===== config.mk =====
export PLATFORM = ihp-sg13g2
export DESIGN_NAME = inst_mem_sync
export DESIGN_NICKNAME = d
export VERILOG_FILES = /design/src/rtl/inst_mem_sync.sv
export SDC_FILE = /design/constraint.sdc
export NUM_CORES = 1
export LEC_CHECK = 0
export ABC_CLOCK_PERIOD_IN_PS = 1800
export BUFFER_PORTS_ARGS = -buffer_cell sg13g2_buf_2
export CORE_MARGIN = 25
export CORE_UTILIZATION = 61
export DETAILED_ROUTE_END_ITERATION = 12
export PLACE_DENSITY = 0.79
export SYNTH_ARGS = -nofsm -noshare
export SYNTH_HDL_FRONTEND = slang
export SYNTH_SLANG_ARGS = --single-unit

===== constraint.sdc =====
create_clock -name clk -period 1.8 [get_ports clk]
set_clock_uncertainty 0.1 [all_clocks]
set_input_delay 0.27 -clock clk [delete_from_list [all_inputs] [get_ports clk]]
set_output_delay 0.27 -clock clk [all_outputs]
set_load 0.01 [all_outputs]

===== src/rtl/inst_mem_sync.sv =====
// inst_mem_sync: parametrised synchronous instruction memory.
// Fetch side is a valid/ready request with a registered response (1-cycle
// latency, full throughput while the consumer is ready). A program port
// loads words at run time and always wins over a fetch in the same cycle.
// Misaligned or out-of-range byte addresses return a NOP with rsp_fault set.
// Optional feature macro: INST_MEM_PARITY_EN (per-word even parity, rsp_perr).
module inst_mem_sync #(
  parameter int ADDR_W     = 32,
  parameter int DATA_W     = 32,
  parameter int DEPTH_LOG2 = 5
) (
  input  logic                  clk,
  input  logic                  rst,
  input  logic                  req_valid,
  output logic                  req_ready,
  input  logic [ADDR_W-1:0]     req_addr,
  output logic                  rsp_valid,
  input  logic                  rsp_ready,
  output logic [DATA_W-1:0]     rsp_inst,
  output logic                  rsp_fault,
  output logic                  rsp_perr,
  input  logic                  prog_we,
  input  logic [DEPTH_LOG2-1:0] prog_addr,
  input  logic [DATA_W-1:0]     prog_data,
  input  logic                  prog_pflip
);

  localparam int DEPTH = 1 << DEPTH_LOG2;

  // Storage is deliberately outside the reset domain: rst only flushes the
  // response pipeline, program contents survive it.
  logic [DATA_W-1:0]     mem_q [DEPTH];

  logic                  rsp_valid_q, rsp_valid_d;
  logic [DATA_W-1:0]     rsp_inst_q,  rsp_inst_d;
  logic                  rsp_fault_q, rsp_fault_d;
  logic                  accept;
  logic                  fault;
  logic [DEPTH_LOG2-1:0] idx;

  // A write cycle blocks fetches, so a read never races a write to the array.
  assign req_ready = !rst && !prog_we && (!rsp_valid_q || rsp_ready);
  assign accept    = req_valid && req_ready;
  assign idx       = req_addr[DEPTH_LOG2+1:2];
  // Any address bit above the word index set means past the end; no aliasing.
  assign fault     = (req_addr[1:0] != 2'b00) ||
                     ((req_addr >> (DEPTH_LOG2 + 2)) != '0);

  // Program port: write at the edge, ignored while in reset.
  always_ff @(posedge clk) begin
    if (prog_we && !rst) mem_q[prog_addr] <= prog_data;
  end

  // Response next-state: load on accept, drop valid once consumed, else hold.
  always_comb begin
    rsp_valid_d = rsp_valid_q;
    rsp_inst_d  = rsp_inst_q;
    rsp_fault_d = rsp_fault_q;
    if (accept) begin
      rsp_valid_d = 1'b1;
      rsp_fault_d = fault;
      rsp_inst_d  = fault ? '0 : mem_q[idx];
    end else if (rsp_ready) begin
      rsp_valid_d = 1'b0;
    end
  end

  // Response registers with synchronous reset.
  always_ff @(posedge clk) begin
    if (rst) begin
      rsp_valid_q <= 1'b0;
      rsp_inst_q  <= '0;
      rsp_fault_q <= 1'b0;
    end else begin
      rsp_valid_q <= rsp_valid_d;
      rsp_inst_q  <= rsp_inst_d;
      rsp_fault_q <= rsp_fault_d;
    end
  end

  assign rsp_valid = rsp_valid_q;
  assign rsp_inst  = rsp_inst_q;
  assign rsp_fault = rsp_fault_q;

`ifdef INST_MEM_PARITY_EN
  logic par_q [DEPTH];
  logic rsp_perr_q, rsp_perr_d;

  // Parity store; prog_pflip lets software plant a bad parity bit.
  always_ff @(posedge clk) begin
    if (prog_we && !rst) par_q[prog_addr] <= (^prog_data) ^ prog_pflip;
  end

  // Parity check only on a real read; a faulted fetch never touches memory.
  always_comb begin
    rsp_perr_d = rsp_perr_q;
    if (accept) rsp_perr_d = !fault && ((^mem_q[idx]) != par_q[idx]);
  end

  // Parity flag registered alongside the rest of the response.
  always_ff @(posedge clk) begin
    if (rst) rsp_perr_q <= 1'b0;
    else     rsp_perr_q <= rsp_perr_d;
  end

  assign rsp_perr = rsp_perr_q;
`else
  logic unused_pflip;
  assign unused_pflip = prog_pflip;
  assign rsp_perr     = 1'b0;
`endif

endmodule


===== ihp-sg13g2_excerpts/config.mk =====
# Some lines of ihp-sg13g2/config.mk
# A value set with ?= is a default, which the design's own settings replace.
export DONT_USE_CELLS += \
sg13g2_lgcp_1 \
sg13g2_sighold \
sg13g2_slgcp_1 \
sg13g2_dfrbp_2
export CORE_MARGIN ?= 17.5
export PLACE_DENSITY ?= 0.65
export MIN_ROUTING_LAYER    ?= Metal2
export MAX_ROUTING_LAYER    ?= Metal5

===== ihp-sg13g2_excerpts/tech.lef =====
# Some lines of ihp-sg13g2/lef/sg13g2_tech.lef
LAYER Metal2
  TYPE ROUTING ;
  DIRECTION VERTICAL ;
  PITCH 0.48 ;
  WIDTH 0.20 ;
END Metal2
LAYER Metal3
  TYPE ROUTING ;
  DIRECTION HORIZONTAL ;
  PITCH 0.42 ;
  WIDTH 0.20 ;
END Metal3
LAYER Metal4
  TYPE ROUTING ;
  DIRECTION VERTICAL ;
  PITCH 0.48 ;
  WIDTH 0.20 ;
END Metal4
LAYER Metal5
  TYPE ROUTING ;
  DIRECTION HORIZONTAL ;
  PITCH 0.42 ;
  WIDTH 0.20 ;
END Metal5
# Some lines of ihp-sg13g2/lef/sg13g2_stdcell.lef
SITE CoreSite
  CLASS CORE ;
  SIZE 0.48 BY 3.78 ;
END CoreSite

===== ihp-sg13g2_excerpts/setRC.tcl =====
# Some lines of ihp-sg13g2/setRC.tcl
# kohm/um and pF/um, for estimates until the routed wires are extracted.
set_layer_rc -layer Metal2 -resistance 2.53519E-03 -capacitance 1.69121E-04
set_layer_rc -layer Metal3 -resistance 1.54329E-03 -capacitance 1.82832E-04
set_layer_rc -layer Metal4 -resistance 6.31424E-04 -capacitance 1.66454E-04
set_layer_rc -layer Metal5 -resistance 6.84051E-04 -capacitance 8.57431E-05
set_wire_rc -signal -resistance 2.07259E-03 -capacitance 1.73072E-04
set_wire_rc -clock -resistance 2.48603E-03 -capacitance 1.44812E-04

===== ihp-sg13g2_excerpts/cells.lib =====
/* Excerpt of the cell library that the flow read, with its values unchanged. It holds, for a
   selection of cell families, the type with the most total area after synthesis (run 1). Some cells
   of the worst setup path after synthesis (run 1) are included. Some of that path's arcs have their
   delay table, in full. Further tables are examples, with their first few index points only.
   Everything else is left out. */
/* ihp-sg13g2/lib/sg13g2_stdcell_typ_1p20V_25C.lib */
library (sg13g2_stdcell_typ_1p20V_25C) {
  delay_model : table_lookup;
  capacitive_load_unit (1,pf);
  leakage_power_unit : "1pW";
  time_unit : "1ns";
  voltage_unit : "1V";
  nom_temperature : 25;
  nom_voltage : 1.2;
  operating_conditions (sg13g2_stdcell_typ_1p20V_25C) {
    process : 1;
    temperature : 25;
    voltage : 1.2;
  }
  lu_table_template (TIMING_DELAY_7x7ds1) {
    variable_1 : input_net_transition;
    variable_2 : total_output_net_capacitance;
  }
  power_lut_template (passive_POWER_7x1ds1) {
    variable_1 : input_transition_time;
  }
  cell (sg13g2_buf_4) {
    area : 14.5152;
    pin (X) {
      direction : "output";
      function : "A";
      timing () {
        related_pin : "A";
        timing_sense : positive_unate;
        timing_type : combinational;
        cell_rise (TIMING_DELAY_7x7ds1) {
          index_1 ("0.0186, 0.0966, 0.174, 0.3294, 0.6408, 1.263, 2.5074");
          index_2 ("0.001, 0.0936, 0.156, 0.2592, 0.432, 0.72, 1.2");
          values ( \
            "0.0708627, 0.146472, 0.190494, 0.262318, 0.382614, 0.582578, 0.915767", \
            "0.112562, 0.189354, 0.233147, 0.305124, 0.425221, 0.625319, 0.958699", \
            "0.142069, 0.221334, 0.264958, 0.336668, 0.456993, 0.657009, 0.989728", \
            "0.186016, 0.270647, 0.313167, 0.384914, 0.504516, 0.704125, 1.03711", \
            "0.250398, 0.343617, 0.387176, 0.458528, 0.576566, 0.774763, 1.10751", \
            "0.343592, 0.452729, 0.497676, 0.567669, 0.685707, 0.882699, 1.21466", \
            "0.476174, 0.609273, 0.659483, 0.731131, 0.84833, 1.04444, 1.3752" \
          );
        }
      }
    }
    pin (A) {
      direction : "input";
      capacitance : 0.00370215;
    }
  }
  cell (sg13g2_buf_8) {
    area : 23.5872;
    cell_leakage_power : 692.69;
    pin (X) {
      direction : "output";
      function : "A";
    }
    pin (A) {
      direction : "input";
      capacitance : 0.00856578;
    }
  }
  cell (sg13g2_dfrbpq_1) {
    area : 48.9888;
    cell_leakage_power : 510.516;
    pin (Q) {
      direction : "output";
      function : "IQ";
    }
    pin (CLK) {
      direction : "input";
      capacitance : 0.00276968;
      internal_power () {
        rise_power (passive_POWER_7x1ds1) {
          index_1 ("0.0186, 0.0966, 0.174");
          values ( \
            "0.0110468, 0.0106605, 0.0106869" \
          );
        }
      }
    }
    pin (D) {
      direction : "input";
      capacitance : 0.00141962;
    }
    pin (RESET_B) {
      direction : "input";
      capacitance : 0.00508666;
    }
    ff (IQ,IQN) {
      clear : "RESET_B'";
      clocked_on : "CLK";
      next_state : "D";
    }
  }
  cell (sg13g2_mux2_1) {
    area : 18.144;
    cell_leakage_power : 246.339;
    pin (X) {
      direction : "output";
      function : "(!S*A0)+(S*A1)";
    }
    pin (A0) {
      direction : "input";
      capacitance : 0.00278055;
    }
    pin (A1) {
      direction : "input";
      capacitance : 0.00288461;
    }
    pin (S) {
      direction : "input";
      capacitance : 0.00505031;
    }
  }
  cell (sg13g2_mux4_1) {
    area : 38.1024;
    pin (X) {
      direction : "output";
      function : "(A0*(!S0*!S1))+(A1*(S0*!S1))+(A2*(!S0*S1))+(A3*(S0*S1))";
      timing () {
        related_pin : "A3";
        timing_sense : positive_unate;
        timing_type : combinational;
        cell_fall (TIMING_DELAY_7x7ds1) {
          index_1 ("0.0186, 0.0966, 0.174, 0.3294, 0.6408, 1.263, 2.5074");
          index_2 ("0.001, 0.0234, 0.039, 0.0648, 0.108, 0.18, 0.3");
          values ( \
            "0.171646, 0.252591, 0.292632, 0.35304, 0.450289, 0.609899, 0.875172", \
            "0.202228, 0.283032, 0.323331, 0.383775, 0.480932, 0.640871, 0.905893", \
            "0.227146, 0.308496, 0.348614, 0.409296, 0.506531, 0.666243, 0.931639", \
            "0.267934, 0.351823, 0.392339, 0.453465, 0.551104, 0.710953, 0.976282", \
            "0.329568, 0.418673, 0.460433, 0.522594, 0.620875, 0.781179, 1.04643", \
            "0.412592, 0.512076, 0.556659, 0.621203, 0.719968, 0.880527, 1.14614", \
            "0.519973, 0.63789, 0.687234, 0.755539, 0.857572, 1.0203, 1.2863" \
          );
        }
      }
    }
    pin (A0) {
      direction : "input";
      capacitance : 0.0027824;
    }
    pin (A1) {
      direction : "input";
      capacitance : 0.00275974;
    }
    pin (A2) {
      direction : "input";
      capacitance : 0.00278105;
    }
    pin (A3) {
      direction : "input";
      capacitance : 0.00284281;
    }
    pin (S0) {
      direction : "input";
      capacitance : 0.00824878;
    }
    pin (S1) {
      direction : "input";
      capacitance : 0.00501805;
    }
  }
}

# Word level (Yosys, flattened, before mapping)
# Memories as Yosys holds them, arrays and structs flattened.
# Cells that the tools add are included.
dict set report word_totals {
  reg_bits 34
  ram_bits 1024
  in_bits 75
  output_inout_bits 36
  mem_count 1
}
dict set report classes {
  mux 5
  n_reduce_logical 12
}
# name words word_bits read_ports rd_ports_with_merged_regs wr line
set mem_list {}
lappend mem_list {mem_q 32 32 1 0 1 32} ;# logic [DATA_W-1:0] mem_q [DEPTH];
# cell count
set ops {}
lappend ops {{32-bit two-way mux} 1}
lappend ops {{32-bit nonzero test} 1}
lappend ops {{1-bit logical AND} 4}
lappend ops {{1-bit two-way mux} 4}
lappend ops {{2-bit nonzero test} 2}
lappend ops {{1-bit zero test} 3}
lappend ops {{1-bit logical OR} 2}

# Depth between registers and ports, before layout
# Gate-level depths: netlist (run 1).
dict set report logic_depth {
  depth_word 5
  depth_mapped 9
  ltp_nobuf 6
}

# Least setup slack after synthesis (run 1)
# No wires, ideal clock.
dict set report synth_path {
  path_type {input to register}
  from {in req_addr[4]}
  to {reg rsp_inst_q[30], in the netlist rsp_inst[30]}
  t_arrival_ns 1.192
  required_ns 1.579
  path_slack_ns 0.388
  stages 7
  n_path_buf 3
  cell_sequence {buf_4 > buf_8 > buf_4 > mux4_1 > mux4_1 > o21ai_1 > nand2_1}
}
dict set report synth_between {
  elab_chain_len 2
}
# item line
set synth_lines {}
lappend synth_lines {{start, declared} 16} ;# input logic [ADDR_W-1:0] req_addr,
lappend synth_lines {{memory 32 x 32 bit} n/a}
lappend synth_lines {{32-bit two-way mux} 62} ;# rsp_inst_d = fault ? '0 : mem_q[idx];
lappend synth_lines {{end signal, assigned} 76} ;# rsp_inst_q <= rsp_inst_d;
lappend synth_lines {{end, declared} 35} ;# logic [DATA_W-1:0] rsp_inst_q, rsp_inst_d;
# Every way passes these cells.
# A chain may end at the register's enable or synchronous reset.

# Final worst setup path (run 1)
dict set report layout_path {
  from {in rst}
  to {mem mem_q[24][13]}
}
dict set report layout_between {
  elab_chain_len 4
}
# item line
set layout_lines {}
lappend layout_lines {{start, declared} 13} ;# input logic rst,
lappend layout_lines {{1-bit zero test} 51} ;# if (prog_we && !rst) mem_q[prog_addr] <= prog_data;
lappend layout_lines {{1-bit logical AND} 51}
lappend layout_lines {{1-bit two-way mux} 51}
lappend layout_lines {{1-bit two-way mux (implied by the code)} 51}
lappend layout_lines {{end, declared} 32}
# Every way passes these cells.

# Cells and area after synthesis (run 1), for the excerpt's cell types
# cell count total_area_um2
set synth_cell_usage {}
lappend synth_cell_usage {dfrbpq_1 1058 51830.2}
lappend synth_cell_usage {mux2_1 1035 18779.0}
lappend synth_cell_usage {mux4_1 256 9754.2}
lappend synth_cell_usage {buf_8 66 1556.8}
lappend synth_cell_usage {buf_4 76 1103.2}
lappend synth_cell_usage {{other types (28)} 687 6110.6}
lappend synth_cell_usage {{all cells} 3178 89133.9}

# Worst setup path after synthesis (run 1), arc by arc
# No wires, ideal clock.
dict set report synth_path_start {
  path_type {input to register}
  input_arrival_ns 0.2700
}
# cell arc edges in_slew_ns fanout load_cap_pF cell_delay_ns
set synth_arcs {}
lappend synth_arcs {buf_4 {A to X} {rise to rise} 0.0000 5 0.0387 0.0916}
lappend synth_arcs {buf_8 {A to X} {rise to rise} 0.0544 10 0.0923 0.1092}
lappend synth_arcs {buf_4 {A to X} {rise to rise} 0.0596 10 0.0797 0.1576}
lappend synth_arcs {mux4_1 {S0 to X} {rise to fall} 0.0943 1 0.0028 0.2398}
lappend synth_arcs {mux4_1 {A3 to X} {fall to fall} 0.0380 1 0.0032 0.1870}
lappend synth_arcs {o21ai_1 {A2 to Y} {fall to rise} 0.0390 1 0.0031 0.0811}
lappend synth_arcs {nand2_1 {B to Y} {rise to fall} 0.0763 1 0.0014 0.0552}
dict set report synth_path_end {
  t_arrival_ns 1.1916
  required_ns 1.5795
  path_slack_ns 0.3879
}

==> results of run 1 <==
where the power goes:
group	switching (mW)	internal [mW]
Combinational	1.82	2.89
Sequential	1.08	35.9
Clock	7.28	15.2
Yosys cell counts (all sizes together):
cell type / count
dfrbpq: 1058
mux2: 1035
buf: 378
mux4: 256
o21ai: 71
nor2: 62
a22oi: 55
nor3: 52
nand2: 48
nand2b: 46
a21oi: 38
nor4: 33
nor2b: 10
and2: 8
a221oi: 6
nand3: 6
inv: 4
or2: 3
or4: 3
nand3b: 2
a21o: 1
nand4: 1
tiehi: 1
tielo: 1
critical path, stage by stage:
cell	delay, ps
dlygate4sd3_1	360
buf_2	110
nor2b_2	70
buf_8	100
nor2b_2	140
nand2b_2	100
buf_2	110
nor2_1	160
buf_8	170
buf_1	120
mux2_1	170
per-stage QoR:
step	cells	setup WS [ps]	instance area (um2)	power [mW]
after global routing	4786	75.76	110900	65.49
after CTS	4785	137.8	110900	64.02
after global placement	4561	-11.42	101800	41.47
after detailed placement	4563	-286.4	101800	41.69
final	4786	99.26	110900	64.13
after floorplan	4235	387.9	96810	40.30
final cells by class:
cell class | instances | area (um2) | share of cell area [%]
clock buffer | 188 | 8528 | 7.691
inverter | 4 | 25.40 | 0.02291
multi-input combinational | 1736 | 32630 | 29.43
sequential | 1058 | 51830 | 46.75
tie | 1059 | 7686 | 6.932
timing repair buffer | 741 | 10180 | 9.179
kinds of logic after synthesis:
| logic type | synth area share, % |
|---|---|
| AO/OA/AOI/OAI | 1.891 |
| AND/OR/NAND/NOR | 2.703 |
| buffers and inverters | 5.229 |
| flip-flops | 58.15 |
| other | 0.01628 |
| multiplexers | 32.01 |
metal layers:
layer   part of all wire [%]  track usage, %  vias up
Metal1                     -               -    14990
Metal2                    53           30.15    13980
Metal3                    44           19.71      693
Metal4                   3.2          0.4293        0
Metal5                     0               0        -
worst paths after layout:
| check | from | to | slack [ps] | cells after the start |
|---|---|---|---|---|
| worst max-delay path | rst | mem_q[24][13] | 100 | 11 |
| worst min-delay path | prog_data[10] | mem_q[22][10] | 80 | 2 |
| worst min register to register | rsp_inst[23] | rsp_inst[23] | 190 | 2 |
| worst max register to register | rsp_valid | rsp_inst[29] | 370 | 6 |
sequential cells by signal, indices dropped and copies added (netlist names):
name	cells
mem_q	1024
rsp_fault	1
rsp_inst	32
rsp_valid	1
==> impl_results.md, run 1 <==
- Status: finished, violations left
- Failing checks: max-fanout violations
- TritonCTS Buffers: 182
- Cell Pwr Density: 578.4 nW/um2
- Initial cell density of the core: 61.79%
- Post-Route Utilization: 76.87%
- Mapped Cells: 3178
- Final ANT Viol Nets: 0
- Diode count: 0
- Number of max-cap violations: 0
- Fillers: 5008
- Synth top area cells: dfrbpq_1, mux2_1, mux4_1, buf_8, buf_4
- Crit share post-route: 94.49%
- Post-synth top area cell: dfrbpq_1
- Number of max-fanout violations in the final report: 1
- Final wirelength: 182200 um
- DRT iter0 DRCs: 1569
- Sequential area share after synthesis: 58.15%
- Worst EP arrival: 1880 ps
- Die area: 186800 um2
- Most frequent cells in the layout: dfrbpq_1, tiehi, mux2_1
- Worst Hold Slack: 77.70 ps
- Post-cts resize count: 0
- Fin Setup TNS: 0 ps
- Port-buffer cells: 108
- Crit path capture type: register
- Vias per cell: 6.197
- Max-slew headroom: 85.86%
- Clock buffer depth: 4
- Clk root buf: buf_16
- Synth-to-Final Area Change: 24.39%
- GPL Wtd Cong: 0.4754
- Fin crit period: 1701 ps
- Row count: 100
- Post-DP HPWL: 134600 um
- CP Class: in2reg
- Vias: 29660
- HP Class: in2reg
- Synthesized area: 89140 um2
- Total congestion overflow: 0
- Synth warn: 1
- Hold Vio Cnt, Final: 0
- Mean post-synth cell area: 28.05 um2
- Number of global-route vias before repair: 31640
- Die span in y: 432.3 um
- Largest net degree at the start of global routing: 17
- Pleak: 3084 nW
- Post-CTS setup buffer count: 0
- Final #Nets: 4857
- TAP cells: 0
- First-pass GRT wire length: 264200 um
- Slew @ Worst Pin: 354.4 ps
- Clock-pin slew on the worst setup and hold paths: 20 ps
- I/O pin cnt: 111
- Metal3 WL: 79700 um
- H-tree levels: 5
- Highest clock rate: 588.0 MHz
- DRC violations left: 0
- Hold Buf Count CTS: 34
- Fin. max-slew vios: 0
- Synth top area share: 58.15%
- Wire length on Metal2: 96610 um
- Crit path required time: 1980 ps
- Max VDD drop: 0.01565 V
- Unrepaired setup endpoints after global routing: no
- Chip Width: 432.3 um
- Final setup fails: 0
- CTS tree: done
- Clock latency on the worst-skew pair: 410 ps
- Seq cells post-synth: 1058
- Wire per inst: 38.07 um
- Initial antenna violation count: 0
- Clock sinks: 1058
- DR pass1 iterations: 5
- Startpoint types: input port
- Share of layout cells above drive strength 1: 13.06%
- WL Metal4: 5883 um
- Netlist cell types: 33
- CP max FO: 7
- Tot GR Track Use: 12.32%
- CORE AREA: 144200 um2
Note: power is estimated with default switching activity, not from simulation.
==> run 2, diff against run 1 <==
==> constraint.sdc (replaced) <==
create_clock -name clk -period 1.8 [get_ports clk]
set_clock_uncertainty 0.1 [all_clocks]
set_input_delay 0.45 -clock clk [delete_from_list [all_inputs] [get_ports clk]]
set_output_delay 0.45 -clock clk [all_outputs]
set_load 0.01 [all_outputs]
==> impl_results.md, run 2 (synthesis results as in run 1) <==
- DRC violations left: 0 (unchanged)
- Largest net degree at the start of global routing: 17 (unchanged)
- Most frequent cells in the layout: dfrbpq_1, tiehi, mux2_1
- TritonCTS Buffers: 182 (unchanged)
- Vias: 29770 (+0.37%)
- Cell repeated most along the worst path: buf_2
- Clock latency on the worst-skew pair: 410 ps (about the same)
- Highest clock rate: 563.0 MHz (-4.2%)
- Crit share post-route: 98.68% (+4.2 points)
- Final #Nets: 4886 (+0.60%)
- Post-CTS setup buffer count: 0 (unchanged)
- Die span in y: 432.3 um (unchanged)
- Share of layout cells above drive strength 1: 14.31% (+1.3 points)
- Clock sinks: 1058 (unchanged)
- Initial antenna violation count: 0 (unchanged)
- Cell area after layout: 112000 um2 (+1.0%)
- Placement Cell Area: 103500 um2 (+1.7%)
- Metal3 WL: 80780 um (+1.4%)
- Fillers: 4898 (-2.2%)
- Number of max-fanout violations in the final report: 1 (unchanged)
- CTS tree: done
- Crit-path slowest cell: buf_2
- Cell Pwr Density: 573.6 nW/um2 (-0.82%)
- Synth-to-Final Area Change: 25.65%
- Slew @ Worst Pin: 323.5 ps (-30.91 ps)
- Post-Route Utilization: 77.65% (+0.78 points)
- Fin crit period: 1776 ps (+75.49 ps)
- Diode count: 0 (unchanged)
- First-pass GRT wire length: 267300 um (+1.2%)
- Number of global-route vias before repair: 31780 (+0.44%)
- Number of max-cap violations: 0 (unchanged)
- CP max FO: 8 (+1)
- Tot GR Track Use: 12.44% (+0.12 points)
- Max reg flops: 1024 (unchanged)
- Wire length on Metal2: 97810 um (+1.2%)
- Hold Vio Cnt, Final: 0 (unchanged)
- Status: finished, violations left
- Post-cts resize count: 0 (unchanged)
- Final ANT Viol Nets: 0 (unchanged)
- Die area: 186800 um2 (unchanged)
- CP Class: in2reg
- Worst setup margin: 23.77 ps (-75.49 ps)
- Chip Width: 432.3 um (unchanged)
- Failing checks: max-fanout violations
- Post-DP HPWL: 134600 um (about the same)
- Wire per inst: 38.05 um (about the same)
- Startpoint types: input port
- Crit path cell chain: buf_2, buf_8, buf_2, mux4_1, a22oi_1, a21oi_1, nor2_1, buf_2, o21ai_1
- H-tree levels: 5 (unchanged)
- Final wirelength: 183200 um (+0.57%)
- CP max stage delay: 270 ps (-90 ps)
- Max-slew headroom: 87.10% (+1.2 points)
- Most flops, register: mem_q
- Row count: 100 (unchanged)
- I/O pin cnt: 111 (unchanged)
- Port-buffer cells: 108 (unchanged)
- DR pass1 iterations: 5 (unchanged)
- TAP cells: 0 (unchanged)
- Crit path required time: 1980 ps (about the same)
- Clock-pin slew on the worst setup and hold paths: 20 ps (about the same)
- HP Class: reg2reg
- Fin. max-slew vios: 0 (unchanged)
- Unrepaired setup endpoints after global routing: no
- Hold Buf Count CTS: 0 (-100%)
- GPL Wtd Cong: 0.4793 (+0.82%)
- Clk root buf: buf_16
- Max VDD drop: 0.01296 V (-17%)
- DRT iter0 DRCs: 1628 (+3.8%)
- Pleak: 3060 nW (-0.79%)
- Vias per cell: 6.183 (-0.23%)
- CORE AREA: 144200 um2 (unchanged)
- Final setup fails: 0 (unchanged)
- Total congestion overflow: 0 (unchanged)
- WL Metal4: 4637 um (-21%)
- Initial cell density of the core: 61.79% (unchanged)
- Clock buffer depth: 4 (unchanged)
- Crit path capture type: register
- Place WS: -369.7 ps (-83.31 ps)
- Worst EP arrival: 1960 ps (+80 ps)
-- run 2: cell type report --
class                   count  area [um2]  area share, %
clock buffers             188        8528          7.614
tie cells                1059        7686          6.862
multi-input cells        1736       32630          29.13
inverters                   4       25.40        0.02268
flip-flops and latches   1058       51830          46.28
repair buffers            770       11300          10.09
-- run 2: metrics by stage --
stage	std cells	TNS (ps)	power, mW	hold WS [ps]
finish	4815	0	64.25	180.7
global route	4815	0	65.59	87.29
CTS	4815	0	64.12	98.15
detailed placement	4627	-44930	41.78	176.3
global placement	4627	-37330	41.57	172.6
floorplan	4235	0	40.30	185.3
-- run 2: where the power goes --
group	internal [mW]	total (mW)	switching, mW
clock	15.2	22.5	7.32
sequential	35.9	36.9	1.09
combinational	2.94	4.79	1.85
-- run 2: metal layers --
layer	global-route usage, %	share of wire, %
Metal5	0	0
Metal4	0.3193	2.5
Metal3	19.94	44
Metal2	30.51	53
-- run 2: final timing paths --
kind	start	endpoint	depth (start not counted)	slack, ps
max	req_addr[4]	rsp_inst[23]	9	20
max reg2reg	rsp_valid	rsp_inst[17]	7	430
min	rsp_inst[10]	rsp_inst[10]	2	180
min reg2reg	rsp_inst[10]	rsp_inst[10]	2	180
-- run 2: worst max-delay path: cells and delay by family --
kind / cells / cell delay (ps)
muxes: 1 / 250
AOI/OAI and AO/OA: 3 / 320
buffers and inverters: 4 / 740
and+or+nand+nor: 1 / 200
==> run 3, diff against run 2 <==
--- a/config.mk
+++ b/config.mk
@@ -5,7 +5,7 @@
 export SDC_FILE = /design/constraint.sdc
 export NUM_CORES = 1
 export LEC_CHECK = 0
-export ABC_CLOCK_PERIOD_IN_PS = 1800
+export ABC_CLOCK_PERIOD_IN_PS = 1950
 export BUFFER_PORTS_ARGS = -buffer_cell sg13g2_buf_2
 export CORE_MARGIN = 25
 export CORE_UTILIZATION = 61
==> constraint.sdc (replaced) <==
create_clock -name clk -period 1.95 [get_ports clk]
set_clock_uncertainty 0.1 [all_clocks]
set_input_delay 0.4875 -clock clk [delete_from_list [all_inputs] [get_ports clk]]
set_output_delay 0.4875 -clock clk [all_outputs]
set_load 0.01 [all_outputs]
==> impl_results.md, run 3 (synthesis results as in run 1) <==
- Placed Cells: 4580 (-1.0%)
- Most frequent cells in the layout: dfrbpq_1, tiehi, mux2_1
- Synth-to-Final Area Change: 24.28%
- GPL Wtd Cong: 0.4812 (+0.40%)
- CP max FO: 8 (unchanged)
- Most flops, register: mem_q
- Initial antenna violation count: 0 (unchanged)
- Crit path capture type: register
- Initial cell density of the core: 61.79% (unchanged)
- CP Class: in2reg
- First-pass GRT wire length: 263200 um (-1.5%)
- Overall power: 59.21 mW (-7.8%)
- DR pass1 iterations: 5 (unchanged)
- Fin. max-slew vios: 0 (unchanged)
- Crit path required time: 2130 ps (+150 ps)
- Clock-pin slew on the worst setup and hold paths: 20 ps (about the same)
- TAP cells: 0 (unchanged)
- Number of max-cap violations: 0 (unchanged)
- FF+latch area: 51830 um2 (unchanged)
- Slew @ Worst Pin: 386.4 ps (+62.84 ps)
- Final #Nets: 4839 (-0.96%)
- Hold Vio Cnt, Final: 0 (unchanged)
- Fin Setup TNS: 0 ps (unchanged)
- Largest net degree at the start of global routing: 17 (unchanged)
- Placement Cell Area: 102200 um2 (-1.2%)
- Port-buffer cells: 108 (unchanged)
- Worst R2R Setup Slack: 570 ps (+140 ps)
- Fin crit period: 1778 ps
- Worst reg2reg startpoint: rsp_valid
- Die area: 186800 um2 (unchanged)
- DRC violations left: 0 (unchanged)
- Row count: 100 (unchanged)
- Clock sinks: 1058 (unchanged)
- Highest clock rate: 562.3 MHz
- Die span in y: 432.3 um (unchanged)
- Number of max-fanout violations in the final report: 1 (unchanged)
- Area of the multi-input gates: 32630 um2 (unchanged)
- Max VDD drop: 0.008147 V (-37%)
- Vias: 29420 (-1.2%)
- Post-Route Utilization: 76.80% (-0.85 points)
- Crit share post-route: 91.19%
- CTS tree: done
- Worst Hold Path Cells: 2 (unchanged)
- Post-CTS setup buffer count: 0 (unchanged)
- Post-DP HPWL: 133700 um (-0.68%)
- TritonCTS Buffers: 182 (unchanged)
- Vias per cell: 6.168 (-0.24%)
- Final ANT Viol Nets: 0 (unchanged)
- H-tree levels: 5 (unchanged)
- Status: finished, violations left
- Hold EP: rsp_inst[7]
- Clock latency on the worst-skew pair: 400 ps (about the same)
- Max-slew headroom: 84.59% (-2.5 points)
- Max reg flops: 1024 (unchanged)
- Clock buffer depth: 4 (unchanged)
- Final wirelength: 180400 um (-1.6%)
- Worst EP arrival: 1950 ps (about the same)
- Startpoint types: input port
- Worst reg2reg path depth: 6 (-1)
- R2R Path End: rsp_inst[22]
- Non-filler cells, final: 4769 (-0.96%)
- I/O pin cnt: 111 (unchanged)
- HP Class: reg2reg
- Tot GR Track Use: 12.21% (-0.23 points)
- Share of layout cells above drive strength 1: 13.91% (-0.40 points)
- DRT iter0 DRCs: 1432 (-12%)
- Final setup fails: 0 (unchanged)
- Chip Width: 432.3 um (unchanged)
- Cell Pwr Density: 534.5 nW/um2 (-6.8%)
- Pleak: 3101 nW (+1.3%)
- Wire per inst: 37.82 um (-0.61%)
- Hold_sp: rsp_inst[7]
- Unrepaired setup endpoints after global routing: no
- Clk root buf: buf_16
- CORE AREA: 144200 um2 (unchanged)
- Fillers: 4960 (+1.3%)
- Total congestion overflow: 0 (unchanged)
- Cell area after layout: 110800 um2 (-1.1%)
- Failing checks: max-fanout violations
- Number of global-route vias before repair: 31670 (-0.35%)
run 3: cell types whose count changed in the layout (fill, tap and decap cells not counted):
cell	change
buf_16	-24
buf_1	-21
buf_2	-4
buf_8	+2
antennanp	+1
run 3: what timing repair did:
| action | CTS | global route |
|---|---|---|
| hold buffers | 0 | 0 |
| setup endpoints to repair | 0 | 4 |
| resized for setup | 0 | 1 |
| endpoints found under the hold margin | 0 | 0 |
run 3: critical path: stages:
cell and delay, ps:
buf_2 60, nor2b_2 110, buf_8 90, nand3_1 140, buf_2 140, nor2_1 110, buf_8 140, buf_8 100
buf_1 320, mux2_1 240
run 3: worst max path at each step:
stage | from | to | cells past startpoint
2_1_floorplan | req_addr[4] | rsp_inst[30] | 7
3_3_place_gp | req_addr[4] | rsp_inst[1] | 9
3_5_place_dp | req_addr[4] | rsp_inst[6] | 10
4_1_cts | req_addr[4] | rsp_inst[10] | 10
5_1_grt | req_addr[2] | rsp_inst[27] | 11
6_report | prog_we | mem_q[7][29] | 10
run 3: stage by stage:
step / hold WS, ps / setup slack (ps)
after floorplan: 185.3 / 320.4
after global placement: 173.3 / -79.62
after detailed placement: 177.1 / -426.3
after CTS: 155.0 / 45.67
after global routing: 144.3 / 126.2
final: 179.0 / 171.7
run 3: final cells by class:
class,instances,area share (%)
sequential,1058,46.79
multi-input combinational,1736,29.46
timing repair buffer,723,9.092
clock buffer,188,7.698
tie,1059,6.938
inverter,4,0.02293
antenna,1,0.004914
run 3: where the power goes:
group / internal (mW) / switching, mW
clock network: 14.0 / 6.74
registers: 33.1 / 0.987
logic: 2.67 / 1.69
run 3: layer usage:
metal	global-route usage [%]	vias to the layer above	routed length (um)
Metal1	-	14970	-
Metal2	29.83	13950	96630
Metal3	19.65	503	79350
Metal4	0.3413	2	4363
Metal5	0	-	34
